This run uses the ASAP7 PDK with modified .lib files. The gates' delay, capacitance and power values were changed, so the results differ from those of the original ASAP7. The other PDK files (.lef, .gds, wire RC) are unchanged.

===== src/rtl/jorb_redirect_seq.sv =====
// Redirect sequencer for resolved jumps/branches in EX: issues one registered PC redirect,
// holds IF/ID flush over a drain window, squashes wrong-path EX results, keeps statistics.
module jorb_redirect_seq #(
  parameter int XLEN         = 32,
  parameter int FLUSH_CYCLES = 2,
  parameter int CNT_W        = 16
) (
  input  logic             clk,
  input  logic             rst,
  input  logic             ex_valid,
  input  logic [4:0]       ctrl_JorB,
  input  logic [1:0]       flag_result,
  input  logic [XLEN-1:0]  ex_target,
  input  logic             redirect_ready,
  output logic             redirect_valid,
  output logic [XLEN-1:0]  redirect_pc,
  output logic             flush_if,
  output logic             flush_id,
  output logic             ex_squash,
  output logic             misalign_err,
  output logic             busy,
  output logic [CNT_W-1:0] jorb_cnt,
  output logic [CNT_W-1:0] taken_cnt
);

  localparam int DW = (FLUSH_CYCLES > 1) ? $clog2(FLUSH_CYCLES) : 1;

  typedef enum logic [1:0] {IDLE, REDIR, DRAIN} StateT;

  StateT         state;
  logic [DW-1:0] drainCnt;
  logic          taken;
  logic          isJorb;

  // Branch condition decode; unlisted funct3 codes fall back to the less-than flag.
  always_comb begin
    taken  = 1'b0;
    isJorb = ctrl_JorB[4] | ctrl_JorB[3];
    if (ctrl_JorB[4]) begin
      taken = 1'b1;
    end else if (ctrl_JorB[3]) begin
      case (ctrl_JorB[2:0])
        3'b000:  taken = flag_result[1];
        3'b001:  taken = ~flag_result[1];
        3'b110:  taken = flag_result[0];
        3'b111:  taken = ~flag_result[0];
        default: taken = flag_result[0];
      endcase
    end
  end

  always_ff @(posedge clk) begin
    if (rst) begin
      state          <= IDLE;
      drainCnt       <= '0;
      redirect_valid <= 1'b0;
      redirect_pc    <= '0;
      flush_if       <= 1'b0;
      flush_id       <= 1'b0;
      ex_squash      <= 1'b0;
      misalign_err   <= 1'b0;
      busy           <= 1'b0;
      jorb_cnt       <= '0;
      taken_cnt      <= '0;
    end else begin
      misalign_err <= 1'b0;
      case (state)
        IDLE: begin
          if (ex_valid) begin
            if (isJorb && (jorb_cnt != '1)) jorb_cnt <= jorb_cnt + CNT_W'(1);
            if (taken) begin
              if (ex_target[1:0] == 2'b00) begin
                state          <= REDIR;
                redirect_pc    <= ex_target;
                redirect_valid <= 1'b1;
                flush_if       <= 1'b1;
                flush_id       <= 1'b1;
                ex_squash      <= 1'b1;
                busy           <= 1'b1;
              end else begin
                misalign_err <= 1'b1;
              end
            end
          end
        end
        REDIR: begin
          if (redirect_ready) begin
            if (taken_cnt != '1) taken_cnt <= taken_cnt + CNT_W'(1);
            redirect_valid <= 1'b0;
            if (FLUSH_CYCLES == 1) begin
              state     <= IDLE;
              flush_if  <= 1'b0;
              flush_id  <= 1'b0;
              ex_squash <= 1'b0;
              busy      <= 1'b0;
            end else begin
              state    <= DRAIN;
              drainCnt <= DW'(FLUSH_CYCLES - 1);
            end
          end
        end
        DRAIN: begin
          // The cycle spent with the counter at 1 is the last flush cycle.
          if (drainCnt <= DW'(1)) begin
            state     <= IDLE;
            drainCnt  <= '0;
            flush_if  <= 1'b0;
            flush_id  <= 1'b0;
            ex_squash <= 1'b0;
            busy      <= 1'b0;
          end else begin
            drainCnt <= drainCnt - DW'(1);
          end
        end
        default: state <= IDLE;
      endcase
    end
  end

endmodule


===== config.mk =====
export PLATFORM = asap7
export DESIGN_NAME = jorb_redirect_seq
export DESIGN_NICKNAME = d
export VERILOG_FILES = /design/src/rtl/jorb_redirect_seq.sv
export SDC_FILE = /design/constraint.sdc
export NUM_CORES = 1
export LEC_CHECK = 0
export ABC_CLOCK_PERIOD_IN_PS = 365
export BC_NLDM_LIB_FILES = /design/modified/asap7sc7p5t_AO_RVT_FF_nldm_211120.lib /design/modified/asap7sc7p5t_INVBUF_RVT_FF_nldm_220122.lib /design/modified/asap7sc7p5t_OA_RVT_FF_nldm_211120.lib /design/modified/asap7sc7p5t_SIMPLE_RVT_FF_nldm_211120.lib /design/modified/asap7sc7p5t_SEQ_RVT_FF_nldm_220123.lib
export BUFFER_PORTS_ARGS = -buffer_cell BUFx3_ASAP7_75t_R
export CAP_MARGIN = 20
export CELL_PAD_IN_SITES_DETAIL_PLACEMENT = 1
export CELL_PAD_IN_SITES_GLOBAL_PLACEMENT = 1
export CORE_MARGIN = 1
export CORE_UTILIZATION = 30
export CORNER = BC
export CTS_CLUSTER_DIAMETER = 40
export DETAILED_ROUTE_END_ITERATION = 8
export PLACE_DENSITY_LB_ADDON = 0.1
export SETUP_SLACK_MARGIN = 20.0
export SLEW_MARGIN = 10
export SYNTH_ARGS = -nofsm -noshare
export SYNTH_HDL_FRONTEND = slang
export SYNTH_SLANG_ARGS = --single-unit

===== constraint.sdc =====
# times in ps, capacitances in fF
create_clock -name clk -period 365 [get_ports clk]
set_input_delay 109.5 -clock clk [delete_from_list [all_inputs] [get_ports clk]]
set_output_delay 109.5 -clock clk [all_outputs]
set_load 2 [all_outputs]

===== asap7_excerpts/config.mk =====
# Excerpt of asap7/config.mk
# A value set with ?= is a default, which the design's own settings replace.
export DONT_USE_CELLS          = *x1p*_ASAP7* *xp*_ASAP7*
export DONT_USE_CELLS          += SDF* ICG*
export IO_PLACER_H             ?= M4
export IO_PLACER_V             ?= M5
export PLACE_DENSITY ?= 0.60
export MIN_ROUTING_LAYER       ?= M2
export MIN_CLK_ROUTING_LAYER   ?= M4
export MAX_ROUTING_LAYER       ?= M7

===== asap7_excerpts/tech.lef =====
# Excerpt of asap7/lef/asap7_tech_1x_201209.lef
LAYER M1
  TYPE ROUTING ;
  DIRECTION VERTICAL ;
  PITCH 0.036 ;
  WIDTH 0.018 ;
END M1
LAYER M2
  TYPE ROUTING ;
  DIRECTION HORIZONTAL ;
  WIDTH 0.018 ;
  PITCH 0.045 0.036 ;
END M2
LAYER M3
  TYPE ROUTING ;
  DIRECTION VERTICAL ;
  PITCH 0.036 ;
  WIDTH 0.018 ;
END M3
LAYER M4
  TYPE ROUTING ;
  DIRECTION HORIZONTAL ;
  PITCH 0.048 ;
  WIDTH 0.024 ;
END M4
LAYER M5
  TYPE ROUTING ;
  DIRECTION VERTICAL ;
  PITCH 0.048 ;
  WIDTH 0.024 ;
END M5
LAYER M6
  TYPE ROUTING ;
  DIRECTION HORIZONTAL ;
  PITCH 0.064 ;
  WIDTH 0.032 ;
END M6
LAYER M7
  TYPE ROUTING ;
  DIRECTION VERTICAL ;
  PITCH 0.064 ;
  WIDTH 0.032 ;
  TYPE ROUTING ;
  DIRECTION VERTICAL ;
END M7
# Excerpt of asap7/lef/asap7sc7p5t_28_R_1x_220121a.lef
SITE asap7sc7p5t
  CLASS CORE ;
  SIZE 0.054 BY 0.270 ;
END asap7sc7p5t

===== asap7_excerpts/setRC.tcl =====
# Excerpt of asap7/setRC.tcl
# kohm/um and fF/um, for estimates until the routed wires are extracted.
set_layer_rc -layer M2 -resistance 4.62311E-02 -capacitance 1.84542E-01
set_layer_rc -layer M3 -resistance 3.63251E-02 -capacitance 1.53955E-01
set_layer_rc -layer M4 -resistance 2.03083E-02 -capacitance 1.89434E-01
set_layer_rc -layer M5 -resistance 1.93005E-02 -capacitance 1.71593E-01
set_layer_rc -layer M6 -resistance 1.18619E-02 -capacitance 1.76146E-01
set_layer_rc -layer M7 -resistance 1.25311E-02 -capacitance 1.47030E-01
set_wire_rc -signal -resistance 3.23151E-02 -capacitance 1.73323E-01
set_wire_rc -clock -resistance 5.13971E-02 -capacitance 1.44549E-01

===== asap7_excerpts/modified/cells.lib =====
/* Modified .lib (not the original ASAP7 values) */
/* Excerpt of the modified library that the flow read. Cells: for some kinds of gate, the type with
   the most total area after synthesis (run 1). Some cells of the worst setup path after synthesis
   (run 1) are included. Some of that path's arcs have their delay table, with only the index points
   near the path's slews and loads. Of an arc's conditions, only those that set its delay on the
   path are kept. The other tables are samples, cut to their first index points. All files have the
   units and conditions of the first. Everything else is left out. */
/* /design/modified/asap7sc7p5t_AO_RVT_FF_nldm_211120.lib (modified) */
library (asap7sc7p5t_AO_RVT_FF_nldm_211120) {
  delay_model : table_lookup;
  capacitive_load_unit (1,ff);
  leakage_power_unit : "1pW";
  time_unit : "1ps";
  voltage_unit : "1V";
  nom_voltage : 0.77;
  lu_table_template (delay_template_7x7_x1) {
    variable_1 : input_net_transition;
    variable_2 : total_output_net_capacitance;
  }
  cell (AO33x2_ASAP7_75t_R) {
    area : 0.1458;
    pin (Y) {
      direction : output;
      function : "(A1 * A2 * A3) + (B1 * B2 * B3)";
      max_capacitance : 92.16;
      timing () {
        related_pin : "B1";
        timing_sense : positive_unate;
        timing_type : combinational;
        when : "(A1 * A2 * !A3 * B2 * B3)";
        cell_fall (delay_template_7x7_x1) {
          index_1 ("5, 10");
          index_2 ("1.44, 2.88, 5.76");
          values ( \
            "28.6112, 31.6813, 36.644", \
            "29.8905, 32.9986, 37.9831" \
          );
        }
      }
    }
    pin (A1) {
      direction : input;
      capacitance : 0.655022;
    }
    pin (A2) {
      direction : input;
      capacitance : 0.577764;
    }
    pin (A3) {
      direction : input;
      capacitance : 0.617864;
    }
    pin (B1) {
      direction : input;
      capacitance : 0.695233;
    }
    pin (B2) {
      direction : input;
      capacitance : 0.62531;
    }
    pin (B3) {
      direction : input;
      capacitance : 0.650969;
    }
  }
  cell (AOI21x1_ASAP7_75t_R) {
    area : 0.11664;
    leakage_power () {
      value : 111.494;
    }
    pin (Y) {
      direction : output;
      function : "(!A1 * !B) + (!A2 * !B)";
      max_capacitance : 23.04;
    }
    pin (A1) {
      direction : input;
      capacitance : 1.48775;
    }
    pin (A2) {
      direction : input;
      capacitance : 1.30772;
    }
    pin (B) {
      direction : input;
      capacitance : 1.48994;
    }
  }
}
/* /design/modified/asap7sc7p5t_INVBUF_RVT_FF_nldm_220122.lib (modified) */
library (asap7sc7p5t_INVBUF_RVT_FF_nldm_211120) {
  lu_table_template (delay_template_7x7_x1) {
    variable_1 : input_net_transition;
    variable_2 : total_output_net_capacitance;
  }
  power_lut_template (power_template_7x7_x1) {
    variable_1 : input_transition_time;
    variable_2 : total_output_net_capacitance;
  }
  cell (BUFx2_ASAP7_75t_R) {
    area : 0.0729;
    leakage_power () {
      value : 156.561;
    }
    pin (Y) {
      direction : output;
      function : "A";
      max_capacitance : 92.16;
      timing () {
        related_pin : "A";
        timing_sense : positive_unate;
        timing_type : combinational;
        cell_rise (delay_template_7x7_x1) {
          index_1 ("10, 20, 40");
          index_2 ("2.88, 5.76, 11.52");
          values ( \
            "16.6819, 20.7855, 28.5441", \
            "19.4002, 23.4934, 31.2509", \
            "23.184, 27.2907, 35.1222" \
          );
        }
      }
    }
    pin (A) {
      direction : input;
      capacitance : 0.571272;
    }
  }
  cell (INVx1_ASAP7_75t_R) {
    area : 0.04374;
    leakage_power () {
      value : 71.7556;
    }
    pin (Y) {
      direction : output;
      function : "!A";
      max_capacitance : 46.08;
      timing () {
        related_pin : "A";
        timing_sense : negative_unate;
        timing_type : combinational;
        cell_rise (delay_template_7x7_x1) {
          index_1 ("5, 10");
          index_2 ("0.72, 1.44");
          values ( \
            "5.92027, 8.17137", \
            "7.60503, 10.0883" \
          );
        }
      }
      internal_power () {
        related_pin : "A";
        rise_power (power_template_7x7_x1) {
          index_1 ("5, 10");
          index_2 ("0.72, 1.44");
          values ( \
            "0.121769, 0.125411", \
            "0.117243, 0.119434" \
          );
        }
      }
    }
    pin (A) {
      direction : input;
      capacitance : 0.574321;
    }
  }
}
/* /design/modified/asap7sc7p5t_OA_RVT_FF_nldm_211120.lib (modified) */
library (asap7sc7p5t_OA_RVT_FF_nldm_211120) {
  lu_table_template (delay_template_7x7_x1) {
    variable_1 : input_net_transition;
    variable_2 : total_output_net_capacitance;
  }
  power_lut_template (power_template_7x7_x1) {
    variable_1 : input_transition_time;
    variable_2 : total_output_net_capacitance;
  }
  cell (OA211x2_ASAP7_75t_R) {
    area : 0.11664;
    leakage_power () {
      value : 161.509;
    }
    pin (Y) {
      direction : output;
      function : "(A1 * B * C) + (A2 * B * C)";
      max_capacitance : 92.16;
      timing () {
        related_pin : "A2";
        timing_sense : positive_unate;
        timing_type : combinational;
        cell_rise (delay_template_7x7_x1) {
          index_1 ("20, 40");
          index_2 ("1.44, 2.88");
          values ( \
            "17.6679, 19.8558", \
            "20.8762, 23.1193" \
          );
        }
      }
      internal_power () {
        related_pin : "C";
        when : "(!A1 * A2 * B)";
        rise_power (power_template_7x7_x1) {
          index_1 ("5, 10");
          index_2 ("1.44, 2.88");
          values ( \
            "0.152379, 0.156362", \
            "0.150966, 0.154814" \
          );
        }
      }
    }
    pin (A1) {
      direction : input;
      capacitance : 0.541166;
    }
    pin (A2) {
      direction : input;
      capacitance : 0.570419;
    }
    pin (B) {
      direction : input;
      capacitance : 0.437017;
    }
    pin (C) {
      direction : input;
      capacitance : 0.447261;
    }
  }
}
/* /design/modified/asap7sc7p5t_SIMPLE_RVT_FF_nldm_211120.lib (modified) */
library (asap7sc7p5t_SIMPLE_RVT_FF_nldm_250407) {
  lu_table_template (delay_template_7x7) {
    variable_1 : input_net_transition;
    variable_2 : total_output_net_capacitance;
  }
  cell (AND2x2_ASAP7_75t_R) {
    area : 0.08748;
    cell_leakage_power : 120.634;
    leakage_power () {
      value : 120.634;
    }
    pin (Y) {
      direction : output;
      function : "(A * B)";
      max_capacitance : 92.16;
    }
    pin (A) {
      direction : input;
      capacitance : 0.695598;
    }
    pin (B) {
      direction : input;
      capacitance : 0.709724;
    }
  }
  cell (AND3x1_ASAP7_75t_R) {
    area : 0.08748;
    pin (Y) {
      direction : output;
      function : "(A * B * C)";
      max_capacitance : 46.08;
      timing () {
        related_pin : "C";
        timing_sense : positive_unate;
        timing_type : combinational;
        cell_fall (delay_template_7x7) {
          index_1 ("5, 10, 20");
          index_2 ("0.72, 1.44, 2.88, 5.76");
          values ( \
            "7.53819, 8.82757, 11.1578, 15.6237", \
            "8.64778, 9.93544, 12.2705, 16.738", \
            "10.5432, 11.8522, 14.2081, 18.6778" \
          );
        }
      }
    }
    pin (A) {
      direction : input;
      capacitance : 0.803586;
    }
    pin (B) {
      direction : input;
      capacitance : 0.75331;
    }
    pin (C) {
      direction : input;
      capacitance : 0.793863;
    }
  }
  cell (NAND2x1_ASAP7_75t_R) {
    area : 0.08748;
    cell_leakage_power : 128.52;
    leakage_power () {
      value : 128.52;
    }
    pin (Y) {
      direction : output;
      function : "(!A) + (!B)";
      max_capacitance : 46.08;
      timing () {
        related_pin : "A";
        timing_sense : negative_unate;
        timing_type : combinational;
        cell_rise (delay_template_7x7) {
          index_1 ("5, 10, 20");
          index_2 ("0.72, 1.44");
          values ( \
            "6.2815, 7.90333", \
            "7.60912, 9.24064", \
            "9.95838, 11.8996" \
          );
        }
      }
    }
    pin (A) {
      direction : input;
      capacitance : 1.19767;
    }
    pin (B) {
      direction : input;
      capacitance : 1.19941;
    }
  }
  cell (NOR2x1_ASAP7_75t_R) {
    area : 0.08748;
    cell_leakage_power : 61.011;
    leakage_power () {
      value : 61.011;
    }
    pin (Y) {
      direction : output;
      function : "(!A * !B)";
      max_capacitance : 46.08;
      timing () {
        related_pin : "B";
        timing_sense : negative_unate;
        timing_type : combinational;
        cell_rise (delay_template_7x7) {
          index_1 ("10, 20");
          index_2 ("2.88, 5.76, 11.52");
          values ( \
            "11.9211, 18.6319, 31.9191", \
            "14.7316, 21.4756, 34.7891" \
          );
        }
      }
    }
    pin (A) {
      direction : input;
      capacitance : 1.28554;
    }
    pin (B) {
      direction : input;
      capacitance : 1.30294;
    }
  }
  cell (OR3x1_ASAP7_75t_R) {
    area : 0.08748;
    cell_leakage_power : 92.4645;
    leakage_power () {
      value : 92.4645;
    }
    pin (Y) {
      direction : output;
      function : "(A) + (B) + (C)";
      max_capacitance : 46.08;
      timing () {
        related_pin : "A";
        timing_sense : positive_unate;
        timing_type : combinational;
        cell_rise (delay_template_7x7) {
          index_1 ("5, 10");
          index_2 ("0.72, 1.44");
          values ( \
            "8.28799, 10.0149", \
            "9.45553, 11.1846" \
          );
        }
      }
    }
    pin (A) {
      direction : input;
      capacitance : 0.77136;
    }
    pin (B) {
      direction : input;
      capacitance : 0.723561;
    }
    pin (C) {
      direction : input;
      capacitance : 0.762596;
    }
  }
  cell (XNOR2x2_ASAP7_75t_R) {
    area : 0.16038;
    cell_leakage_power : 248.528;
    leakage_power () {
      value : 248.528;
    }
    pin (Y) {
      direction : output;
      function : "(A * B) + (!A * !B)";
      max_capacitance : 92.16;
      timing () {
        related_pin : "A";
        timing_sense : non_unate;
        timing_type : combinational;
        cell_rise (delay_template_7x7) {
          index_1 ("5, 10");
          index_2 ("1.44, 2.88, 5.76");
          values ( \
            "20.1132, 22.3126, 26.2613", \
            "21.234, 23.4386, 27.3833" \
          );
        }
      }
    }
    pin (A) {
      direction : input;
      capacitance : 1.32033;
    }
    pin (B) {
      direction : input;
      capacitance : 1.23749;
    }
  }
}
/* /design/modified/asap7sc7p5t_SEQ_RVT_FF_nldm_220123.lib (modified) */
library (asap7sc7p5t_SEQ_RVT_FF_nldm_220123) {
  lu_table_template (delay_template_7x7) {
    variable_1 : input_net_transition;
    variable_2 : total_output_net_capacitance;
  }
  power_lut_template (passive_power_template_7x1) {
    variable_1 : input_transition_time;
  }
  cell (DFFHQNx1_ASAP7_75t_R) {
    area : 0.2916;
    leakage_power () {
      value : 220.019;
    }
    pin (QN) {
      direction : output;
      function : "IQN";
      max_capacitance : 46.08;
      timing () {
        related_pin : "CLK";
        timing_sense : non_unate;
        timing_type : rising_edge;
        cell_rise (delay_template_7x7) {
          index_1 ("5, 10, 20");
          index_2 ("0.72, 1.44");
          values ( \
            "40.8434, 44.8743", \
            "42.7466, 46.7294", \
            "45.849, 49.8822" \
          );
        }
      }
    }
    pin (CLK) {
      direction : input;
      capacitance : 0.438488;
      internal_power () {
        when : "(!D * !QN)";
        fall_power (passive_power_template_7x1) {
          index_1 ("5, 10");
          values ( \
            "0.613148, 0.608199" \
          );
        }
      }
    }
    pin (D) {
      direction : input;
      capacitance : 0.521934;
    }
    ff (IQN,IQNN) {
      clocked_on : "CLK";
      next_state : "!D";
    }
  }
}

(results with the modified .lib)
Word-level counts from Yosys, hierarchy flattened
Index checks and enable logic that the tools add are counted.

Input port bits: 43. Register bits: 69.

Add/subtract/negate cells: 2. Mux-type cells: 15. Eq/ne operators: 10. Bitwise operators: 6. Reduce and logical (&&, ||, !) cells: 13.

Operators with widths (number): 16-bit by 1-bit adder with 16-bit output (second input constant) (2); 16-bit != test (second input constant) (2); 4-bit AND reduction (3); 2-bit two-way mux (4); 2-bit != test (second input constant) (4); 1-bit two-way mux (7); 3-bit AND reduction (2); 1-bit NOT (5); 5-bit AND reduction (1); 2-bit logical NOT (2); 1-bit one-hot mux with 2 select lines (2); 2-bit one-hot mux with 2 select lines (1); 2-bit nonzero test (2); 4-bit OR reduction (1); 3-bit by 1-bit == test with 1-bit output (second input constant) (1); 3-bit == test (second input constant) (1); 3-bit logical NOT (1); 1-bit one-hot mux with 3 select lines (1); 2-bit by 1-bit == test with 1-bit output (second input constant) (1); 2-bit == test (second input constant) (1); 1-bit logical AND (1); 1-bit OR (1).

Longest topological paths before layout
Gate-level depths: netlist (run 1).

Depth in word-level cells: 7. Mapped depth: 6.

Worst setup path before layout (run 1)
No wires, ideal clock.

Path kind: input-to-reg. From: in ex_valid. To: reg redirect_pc[10]. Library setup time: 18.1 ps. Arrival: 228.5 ps. Slack: 118.4 ps. Cell stages on the path: 6. Cell sequence: AND3x1 -> AND3x1 -> AO33x2 -> NOR2x1 -> BUFx2 -> OA211x2.

Word-level cells in the longest chain between the ends: 1.

RTL lines: from (decl) (RTL line 10) `input logic ex_valid,`; 4-bit AND reduction (no source line); to (signal assigned) (RTL line 74) `redirect_pc <= ex_target;`; to (decl) (RTL line 16) `output logic [XLEN-1:0] redirect_pc,`.

Every way passes these cells. A chain may end at the register's enable or synchronous reset.

Worst setup path after layout (run 1)
From: reg jorb_cnt[0]. To: out jorb_cnt[0].

RTL lines: from (decl) (RTL line 22) `output logic [CNT_W-1:0] jorb_cnt,`; from (signal assigned) (RTL line 70) `if (isJorb && (jorb_cnt != '1)) jorb_cnt <= jorb_cnt + CNT_W'(1);`.

No word-level cell between the ends.

Cells and area after synthesis (run 1), for the excerpt's cell types
Cells by type: DFFHQNx1 (number 69, area of all instances 20.120 µm²); OA211x2 (number 43, area of all instances 5.016 µm²); INVx1 (number 80, area of all instances 3.499 µm²); OR3x1 (number 37, area of all instances 3.237 µm²); BUFx2 (number 21, area of all instances 1.531 µm²); XNOR2x2 (number 9, area of all instances 1.443 µm²); AND2x2 (number 13, area of all instances 1.137 µm²); NOR2x1 (number 13, area of all instances 1.137 µm²); AND3x1 (number 12, area of all instances 1.050 µm²); AOI21x1 (number 7, area of all instances 0.816 µm²); NAND2x1 (number 3, area of all instances 0.262 µm²); AO33x2 (number 1, area of all instances 0.146 µm²); types not in the excerpt (16) (number 63, area of all instances 7.144 µm²); total (number 371, area of all instances 46.539 µm²).

Cell delays on the worst setup path before layout (run 1)
No wires, ideal clock.

Path kind: input-to-reg. Arrival at the input port: 109.5 ps.

Arcs: AND3x1 (arc C -> Y, edge in and out fall -> fall, slew at the input 0.0 ps, load capacitance 4.29 fF, arc delay 12.2 ps); AND3x1 (arc C -> Y, edge in and out fall -> fall, slew at the input 15.4 ps, load capacitance 1.24 fF, arc delay 10.6 ps); AO33x2 (arc B1 -> Y, edge in and out fall -> fall, slew at the input 5.8 ps, load capacitance 4.54 fF, arc delay 34.7 ps); NOR2x1 (arc B -> Y, edge in and out fall -> rise, slew at the input 19.8 ps, load capacitance 4.03 fF, arc delay 17.4 ps); BUFx2 (arc A -> Y, edge in and out rise -> rise, slew at the input 25.6 ps, load capacitance 7.50 fF, arc delay 26.9 ps); OA211x2 (arc A2 -> Y, edge in and out rise -> rise, slew at the input 25.3 ps, load capacitance 0.52 fF, arc delay 17.1 ps).

Arrival: 228.5 ps. Required time: 346.9 ps. Slack: 118.4 ps.

(results with the modified .lib)
==> flow_summary.ini, run 1 <==
[outcome]
status = finished clean

[clock_tree]
holdBufCountCts = 0
ctsResizeCount = 0
cts_tree = built
worstSkewPairLatency_ps = 46
cts_max_level = 3
postCtsSetupRepairBufs = 0
cts_sinks = 69
numCtsBuffers = 9
clkTransAtPathRegs_ps = 15
clockBufferDepth = 2
clockRootBuffer = BUFx4

[sta]
fin_crit_sh = 0.7145
drv_slew = 0
rsz0062_at_grt = false
whs_ps = 45.20
timing.slew.headroom = 0.7383
hold_viol_final = 0
clock_skew_ps = 2.657
worst_pin_slew_ps = 83.73
fmax_mhz = 3834
setup_violations = 0
finalCriticalPeriod_ps = 260.8
worst_slack_ps = 104.2
fin_tns_setup_ps = 0

[critical_path]
rr_worst_depth = 6
cp_max_fo = 7
cp.arrival_ps = 151
start_kind = flip-flop
path_buf_inv = 2
r2r-end = redirect_valid
critPathTopFamily = flip-flops
crit_chain = INVx1, BUFx3
critPathRequiredTime_ps = 256
crit_type = flip-flop to output pin
r2r-start = state[0]
cp-end-kind = output pin
crit_slowest_cell = DFFHQNx1
ff2ff_setup_slack_ps = 139
max_stage_delay_ps = 72

[global_routing]
grt_pass1_vias = 3521
grt.total_usage = 0.06561
gr-total-overflow = 0
grt_start_max_net_pins = 33
grt_pass1_wl_um = 1738

[min_path]
whs_path_depth = 2
worstHoldEndpoint = redirect_pc[1]
hold_path_class = flip-flop to flip-flop
hp-start = redirect_pc[1]

[detailed_routing]
dr.pass1.iters = 3
wl_per_cell_um = 1.925
ant_nets = 0
vias = 3581
first_iter_violations = 109
viasPerCell = 6.271
drc = 0
wl_um = 1099

[logic_synthesis]
ys.flop_type = DFFHQNx1
synth_area_per_cell_um2 = 0.1254
synth_top_cells_by_count = 80 x INVx1, 69 x DFFHQNx1, 43 x OA211x2
yosysWarnings = 1
yosysMostFrequentCell = INVx1
synth-seq-area-share = 0.4323
synthCells = 371
synthArstFlopShare = 0
synth_area_leader_cell = DFFHQNx1
ys_ff_latch = 69
synth_area_leaders = DFFHQNx1 43%, OA211x2 11%, INVx1 7.5%
synth_nets = 414
synth.top_cell.area_share = 0.4323
syn_area_um2 = 46.54
synth_cell_types = 28

[floorplanning]
die_w_um = 14.46
start_util = 0.3084
rows = 45
coreArea_um2 = 150.9
die-area_um2 = 208.9
fp.dieH_um = 14.46
pin_count = 113

[power]
p_sw_w = 0.0001314
ir_drop_uv = 1460
combPwrFrac = 0.139
power_density_nw_per_um2 = 7981
p_seq_frac = 0.536
intPower_w = 0.0003436
p_leak_nw = 64.47
swShare = 0.2765
clock_power_share = 0.325

[place]
numPortBuffers = 112
gp_congestion = 0.5353
hpwl_um = 813.8
dpl_worst_slack_ps = 75.11

[layout]
nets = 520
postLayoutCoreUtil = 0.3944
nFillCells = 961
area_growth_pct = 27.88
num_antenna_cells = 0
drive_gt1_frac = 0.4532

[job]
maxCapViolCount = 0
==> cells in the final DEF (no fill, tap or decap), types with 2 or more instances in the layout <==
master    instances
AND4x1            2
BUFx8             3
XNOR2x2           9
AO21x1            6
AND5x1            3
AND3x1           12
DFFHQNx1         69
AOI21x1           7
NOR3x1            4
BUFx2             2
NAND2x1           3
OAI21x1          10
BUFx3           116
OR3x1            37
OR5x1             2
BUFx6f            2
AOI211x1          2
OA21x2            9
BUFx4             9
OR4x1            12
NOR2x1           13
OR2x2             7
OA211x2          43
INVx1            80
AND2x2           13
==> logic make-up after synthesis <==
family	Yosys count	share of synthesized area
AO/OA/AOI/OAI	79	0.1967
XOR/XNOR	10	0.03446
buffers and inverters	102	0.1112
flip-flops	69	0.4323
AND/OR/NAND/NOR	111	0.2253
==> area by class of cell <==
class / instances / area [µm²] / share of cell area
timing repair buffer: 117 / 10.29 / 0.1730
multi-input combinational: 200 / 21.24 / 0.3569
sequential: 69 / 20.12 / 0.3381
clock buffer: 15 / 1.735 / 0.02915
tap: 90 / 2.624 / 0.04410
inverter: 80 / 3.499 / 0.05879
==> flip-flops by register name, summed over array words and instances, names as in the netlist <==
| register | count |
|---|---|
| busy | 1 |
| jorb_cnt | 16 |
| misalign_err | 1 |
| redirect_pc | 32 |
| redirect_valid | 1 |
| state | 2 |
| taken_cnt | 16 |
==> per-stage QoR <==
stage	power, W	instance area [µm²]	instances
after floorplan	0.0003058	46.54	371
after global placement	0.0003293	57.78	556
after detailed placement	0.0003295	57.78	556
after CTS	0.0004820	59.52	571
after global routing	0.0004939	59.52	571
final	0.0004750	59.52	571
==> layer usage <==
layer	GRT usage	routed length, µm	vias to the layer above
M5	0.03399	61	0
M4	0.02471	84	68
M7	0	0	-
M3	0.1157	473	197
M2	0.1497	479	1862
M1	-	-	1454
M6	0	0	0
==> worst register-to-register path: cells and delay by family (launching register included) <==
family,cells,stage delay (ps)
AND/OR/NAND/NOR,3,77
AO/OA/AOI/OAI,2,40
flip-flops,1,59
buffers and inverters,1,35
==> power by group through the flow <==
stage          Combinational [W]  Clock [W]  Sequential (W)
3_3_place_gp           0.0000666          0        0.000263
5_1_grt                0.0000703   0.000169        0.000254
6_report               0.0000661   0.000155        0.000254
2_1_floorplan          0.0000447          0        0.000261
4_1_cts                0.0000672   0.000160        0.000254
3_5_place_dp           0.0000668          0        0.000263
==> worst max-delay path by stage <==
| stage | start | endpoint | slack [ps] | cells after the start |
|---|---|---|---|---|
| final | jorb_cnt[0] | jorb_cnt[0] | 104 | 2 |
| after global routing | jorb_cnt[0] | jorb_cnt[0] | 96 | 2 |
| after CTS | jorb_cnt[0] | jorb_cnt[0] | 102 | 2 |
| after detailed placement | ex_valid | redirect_pc[15] | 75 | 7 |
| after global placement | ex_valid | redirect_pc[15] | 78 | 7 |
| after floorplan | ex_valid | redirect_pc[10] | 118 | 6 |
Note: power is estimated with default switching activity, not from simulation.
==> inputs of run 2 (changes only) <==
--- a/config.mk
+++ b/config.mk
@@ -5,7 +5,7 @@
 export SDC_FILE = /design/constraint.sdc
 export NUM_CORES = 1
 export LEC_CHECK = 0
-export ABC_CLOCK_PERIOD_IN_PS = 365
+export ABC_CLOCK_PERIOD_IN_PS = 220
 export BC_NLDM_LIB_FILES = /design/modified/asap7sc7p5t_AO_RVT_FF_nldm_211120.lib /design/modified/asap7sc7p5t_INVBUF_RVT_FF_nldm_220122.lib /design/modified/asap7sc7p5t_OA_RVT_FF_nldm_211120.lib /design/modified/asap7sc7p5t_SIMPLE_RVT_FF_nldm_211120.lib /design/modified/asap7sc7p5t_SEQ_RVT_FF_nldm_220123.lib
 export BUFFER_PORTS_ARGS = -buffer_cell BUFx3_ASAP7_75t_R
 export CAP_MARGIN = 20
==> constraint.sdc (replaced) <==
# times in ps, capacitances in fF
create_clock -name clk -period 220 [get_ports clk]
set_input_delay 66 -clock clk [delete_from_list [all_inputs] [get_ports clk]]
set_output_delay 66 -clock clk [all_outputs]
set_load 2 [all_outputs]
(results with the modified .lib)
==> run 2 against run 1 <==
Net effect: count of clock-buffer cells in the layout stayed put; routed wire length is 5.5% higher; final area is 9.7% higher; critical path depth is 1 higher; core utilization is 3.8 points higher; critical path type unchanged.
==> flow_summary.ini, run 2 (synthesis results as in run 1) <==
[critical_path]
cp.arrival_ps = 133
crit_type = flip-flop to output pin
critPathRequiredTime_ps = 154
cp-end-kind = output pin
cp_max_fo = 2
start_kind = flip-flop
ff2ff_setup_slack_ps = 21

[global_routing]
grt_pass1_vias = 3788
grt_start_max_net_pins = 30
grt_pass1_wl_um = 1815
grt.total_usage = 0.06825
gr-total-overflow = 0

[sta]
worst_pin_slew_ps = 54.86
setup_violations = 0
hold_viol_final = 0
finalCriticalPeriod_ps = 199.3
fin_tns_setup_ps = 0
clock_skew_ps = 2.384
drv_slew = 0
rsz0062_at_grt = true
timing.slew.headroom = 0.8286
fin_crit_sh = 0.9060
worst_slack_ps = 20.67
fmax_mhz = 5017
whs_ps = 30.64

[detailed_routing]
dr.pass1.iters = 3
wl_per_cell_um = 1.846
ant_nets = 0
wl_m2_um = 513
drc = 0
wl_m4_um = 82
vias = 3816
wl_um = 1159
wl_m3_um = 499
viasPerCell = 6.076
first_iter_violations = 37

[power]
combPwrFrac = 0.147
swShare = 0.2775
p_seq_frac = 0.515
intPower_w = 0.0005879
p_sw_w = 0.0002259
ir_drop_uv = 2744
power_density_nw_per_um2 = 12460
clock_power_share = 0.338
p_leak_nw = 81.37

[layout]
num_antenna_cells = 0
reg_top3 = redirect_pc: 32 flops, jorb_cnt: 16 flops, taken_cnt: 16 flops
final_common_cell = BUFx3
nFillCells = 1020
final_cell_mix = 166 x BUFx3, 67 x DFFHQNx1, 63 x INVx1
largest_reg_flops = 32
finalInstanceArea_um2 = 65.30
area_growth_pct = 40.32
nets = 576
top_register = redirect_pc
postLayoutCoreUtil = 0.4328
drive_gt1_frac = 0.5465

[clock_tree]
worstSkewPairLatency_ps = 46
clockRootBuffer = BUFx4
cts_max_level = 3
cts_tree = built
clkTransAtPathRegs_ps = 16
holdBufCountCts = 0
numCtsBuffers = 9
cts_sinks = 69
clockBufferDepth = 2

[floorplanning]
die_w_um = 14.46
fp.dieH_um = 14.46
pin_count = 113
die-area_um2 = 208.9
start_util = 0.3084
rows = 45
coreArea_um2 = 150.9

[job]
maxCapViolCount = 0

[outcome]
status = finished clean

[place]
hpwl_um = 842.6
dpl_cell_area_um2 = 58.96
dpl_worst_slack_ps = 5.619
numPortBuffers = 112
gp_congestion = 0.5360

[min_path]
hold_path_class = input port to flip-flop
[run 2: cell types whose count changed in the layout (fill, tap and decap cells not counted)]
cell | previous run | this run
INVx3 | 0 | 4
BUFx6f | 2 | 10
BUFx3 | 116 | 166
DFFHQNx1 | 69 | 67
DFFHQNx2 | 0 | 2
INVx2 | 0 | 14
BUFx2 | 2 | 0
INVx1 | 80 | 63
[run 2: final timing paths]
check,from,endpoint,cells after the start
worst max-delay path,jorb_cnt[1],jorb_cnt[1],3
worst min-delay path,ex_target[16],redirect_pc[16],2
worst max register to register,jorb_cnt[0],jorb_cnt[13],6
worst min register to register,redirect_pc[1],redirect_pc[1],2
[run 2: power groups by stage]
stage | combinational (W) | clock [W] | sequential [W]
2_1_floorplan | 0.0000741 | 0 | 0.000433
3_3_place_gp | 0.000116 | 0 | 0.000433
3_5_place_dp | 0.000117 | 0 | 0.000433
4_1_cts | 0.000121 | 0.000284 | 0.000419
5_1_grt | 0.000127 | 0.000299 | 0.000419
6_report | 0.000119 | 0.000275 | 0.000419
[run 2: per-stage QoR]
stage	instances	power, W
2_1_floorplan	371	0.0005075
3_3_place_gp	568	0.0005492
3_5_place_dp	568	0.0005499
4_1_cts	614	0.0008237
5_1_grt	628	0.0008450
6_report	628	0.0008139
[run 2: routing by layer]
layer,share of wire,global-route usage
M5,0.055,0.03360
M2,0.44,0.1550
M6,0,0
M3,0.43,0.1234
M4,0.071,0.02395
M7,0,0
[run 2: repair_timing]
action	in CTS	in global routing
endpoints found under the hold margin	0	0
setup endpoints to repair	30	26
resized for setup	11	14
setup buffers	30	14
pin swaps	0	3
cloned	0	0
[run 2: layout make-up]
type / count / area (µm²) / share of cell area
Clock buffer: 15 / 1.881 / 0.02880
Clock inverter: 1 / 0.07290 / 0.001116
Inverter: 80 / 3.791 / 0.05805
Multi-Input combinational cell: 200 / 21.24 / 0.3253
Sequential cell: 69 / 20.15 / 0.3086
Tap cell: 90 / 2.624 / 0.04019
Timing Repair Buffer: 173 / 15.54 / 0.2380
[run 2: critical path, cell delays in order, from the launching register on]
cell and delay (ps):
DFFHQNx2 55, BUFx6f 17, INVx3 5, BUFx6f 11
==> inputs of run 3 (changes only) <==
--- a/config.mk
+++ b/config.mk
@@ -12,7 +12,7 @@
 export CELL_PAD_IN_SITES_DETAIL_PLACEMENT = 1
 export CELL_PAD_IN_SITES_GLOBAL_PLACEMENT = 1
 export CORE_MARGIN = 1
-export CORE_UTILIZATION = 30
+export CORE_UTILIZATION = 36
 export CORNER = BC
 export CTS_CLUSTER_DIAMETER = 40
 export DETAILED_ROUTE_END_ITERATION = 8
(results with the modified .lib)
==> run 3 against run 2 <==
Net effect: non-clock buffer count is 5 lower; via count is 1.8% higher; count of clock-buffer cells in the layout down 2; core utilization up 7.9 points; worst hold slack gained 0.38 ps; setup slack got worse by 0.74 ps; global-route usage up 0.96 points; cell count is 2.5% lower; clock skew grew 0.11 ps; highest routed layer unchanged.
==> flow_summary.ini, run 3 (synthesis results as in run 1) <==
[layout]
final_cell_mix = 160 x BUFx3, 68 x DFFHQNx1, 63 x INVx1
reg_top3 = redirect_pc: 32 flops, jorb_cnt: 16 flops, taken_cnt: 16 flops
area_growth_pct = 38.07
instances_no_fill = 612
nets = 571
top_register = redirect_pc
postLayoutCoreUtil = 0.5118
num_antenna_cells = 0
drive_gt1_frac = 0.5377
finalInstanceArea_um2 = 64.25
largest_reg_flops = 32
final_common_cell = BUFx3

[critical_path]
cp-end-kind = flip-flop
crit_chain = BUFx3, OR4x1, OR5x2, OR3x2, OR4x1, NAND2x1
cp_max_fo = 7
critPathRequiredTime_ps = 257
critPathTopFamily = simple AND/OR/NAND/NOR gates
crit_top_cell = OR4x1
crit_slowest_cell = DFFHQNx1
crit_type = flip-flop to flip-flop
cp.arrival_ps = 237
start_kind = flip-flop
max_stage_delay_ps = 48
path_buf_inv = 1

[sta]
setup_violations = 0
finalCriticalPeriod_ps = 200.1
rsz0062_at_grt = true
timing.slew.headroom = 0.7824
fin_crit_sh = 0.9094
fmax_mhz = 4998
hold_viol_final = 0
drv_slew = 0
fin_tns_setup_ps = 0
worst_pin_slew_ps = 69.62
clock_skew_ps = 2.495

[detailed_routing]
first_iter_violations = 80
wl_um = 1114
dr.pass1.iters = 3
wl_m4_um = 92
vias = 3884
drc = 0
wl_per_cell_um = 1.820
wl_m2_um = 464
ant_nets = 0
viasPerCell = 6.346
wl_m3_um = 489

[floorplanning]
start_util = 0.3707
pin_count = 113
die_w_um = 13.37
rows = 41
die-area_um2 = 178.7
fp.dieH_um = 13.37
coreArea_um2 = 125.5

[clock_tree]
cts_sinks = 69
holdBufCountCts = 0
cts_max_level = 3
cts_tree = built
numCtsBuffers = 9
clockRootBuffer = BUFx4
clockBufferDepth = 2
worstSkewPairLatency_ps = 46
clkTransAtPathRegs_ps = 15

[global_routing]
grt_start_max_net_pins = 39
grt_pass1_wl_um = 1770
grt.total_usage = 0.07781
gr-usage-m3 = 0.1404
grtUsagem2 = 0.1736
grt_pass1_vias = 3879
use_m4 = 0.03009
gr-total-overflow = 0
top_usage_layer = M2

[outcome]
status = finished clean

[place]
dp_cells = 558
numPortBuffers = 112
hpwl_um = 801
dpl_cell_area_um2 = 58.61
gp_congestion = 0.5157

[power]
power_density_nw_per_um2 = 12130
p_leak_nw = 79.22
p_total_w = 0.0007796
ir_drop_uv = 3215

[job]
maxCapViolCount = 0

[min_path]
hold_path_class = input port to flip-flop
## run 3: power by group
group / internal (W) / total [W] / leakage (nW) / switching (W)
Combinational: 0.0000518 / 0.000118 / 60.4 / 0.0000664
Sequential: 0.000415 / 0.000420 / 16.6 / 0.00000473
Clock: 0.0000955 / 0.000241 / 2.21 / 0.000146
## run 3: repair_timing
| item | 4_1_cts | 5_1_grt |
|---|---|---|
| setup buffers | 26 | 15 |
| pin swaps | 0 | 3 |
| endpoints found under the setup margin | 28 | 24 |
| resized for setup | 9 | 15 |
## run 3: final timing paths
kind / cells after the start / endpoint / start / slack [ps]
max reg2reg: 6 / jorb_cnt[13] / jorb_cnt[0] / 20
min: 2 / redirect_pc[17] / ex_target[17] / 31
max: 6 / jorb_cnt[13] / jorb_cnt[0] / 20
min reg2reg: 2 / redirect_pc[0] / redirect_pc[0] / 45
## run 3: metal layers
metal,vias up,share of wire
M7,-,0
M1,1554,-
M4,71,0.083
M5,0,0.061
M2,2042,0.42
M3,217,0.44
M6,0,0
## run 3: worst reg2reg max path, stage delays in order (launching register included)
cell and delay, ps:
DFFHQNx1 48, BUFx3 17, OR4x1 29, OR5x2 38
OR3x2 27, OR4x1 26, NAND2x1 7
## run 3: per-stage QoR
step / setup slack [ps] / hold slack [ps]
floorplan: 17.70 / 43.73
global placement: 9.795 / 44.69
detailed placement: 9.466 / 45.36
CTS: 16.35 / 29.05
global route: 14.41 / 26.77
finish: 19.93 / 31.02
## run 3: layout make-up
type	count	area, µm²
Clock buffer	13	1.531
Fill cell	936	61.28
Sequential cell	69	20.14
Timing Repair Buffer	168	15.16
Inverter	80	3.791
Tap cell	82	2.391
Multi-Input combinational cell	200	21.24
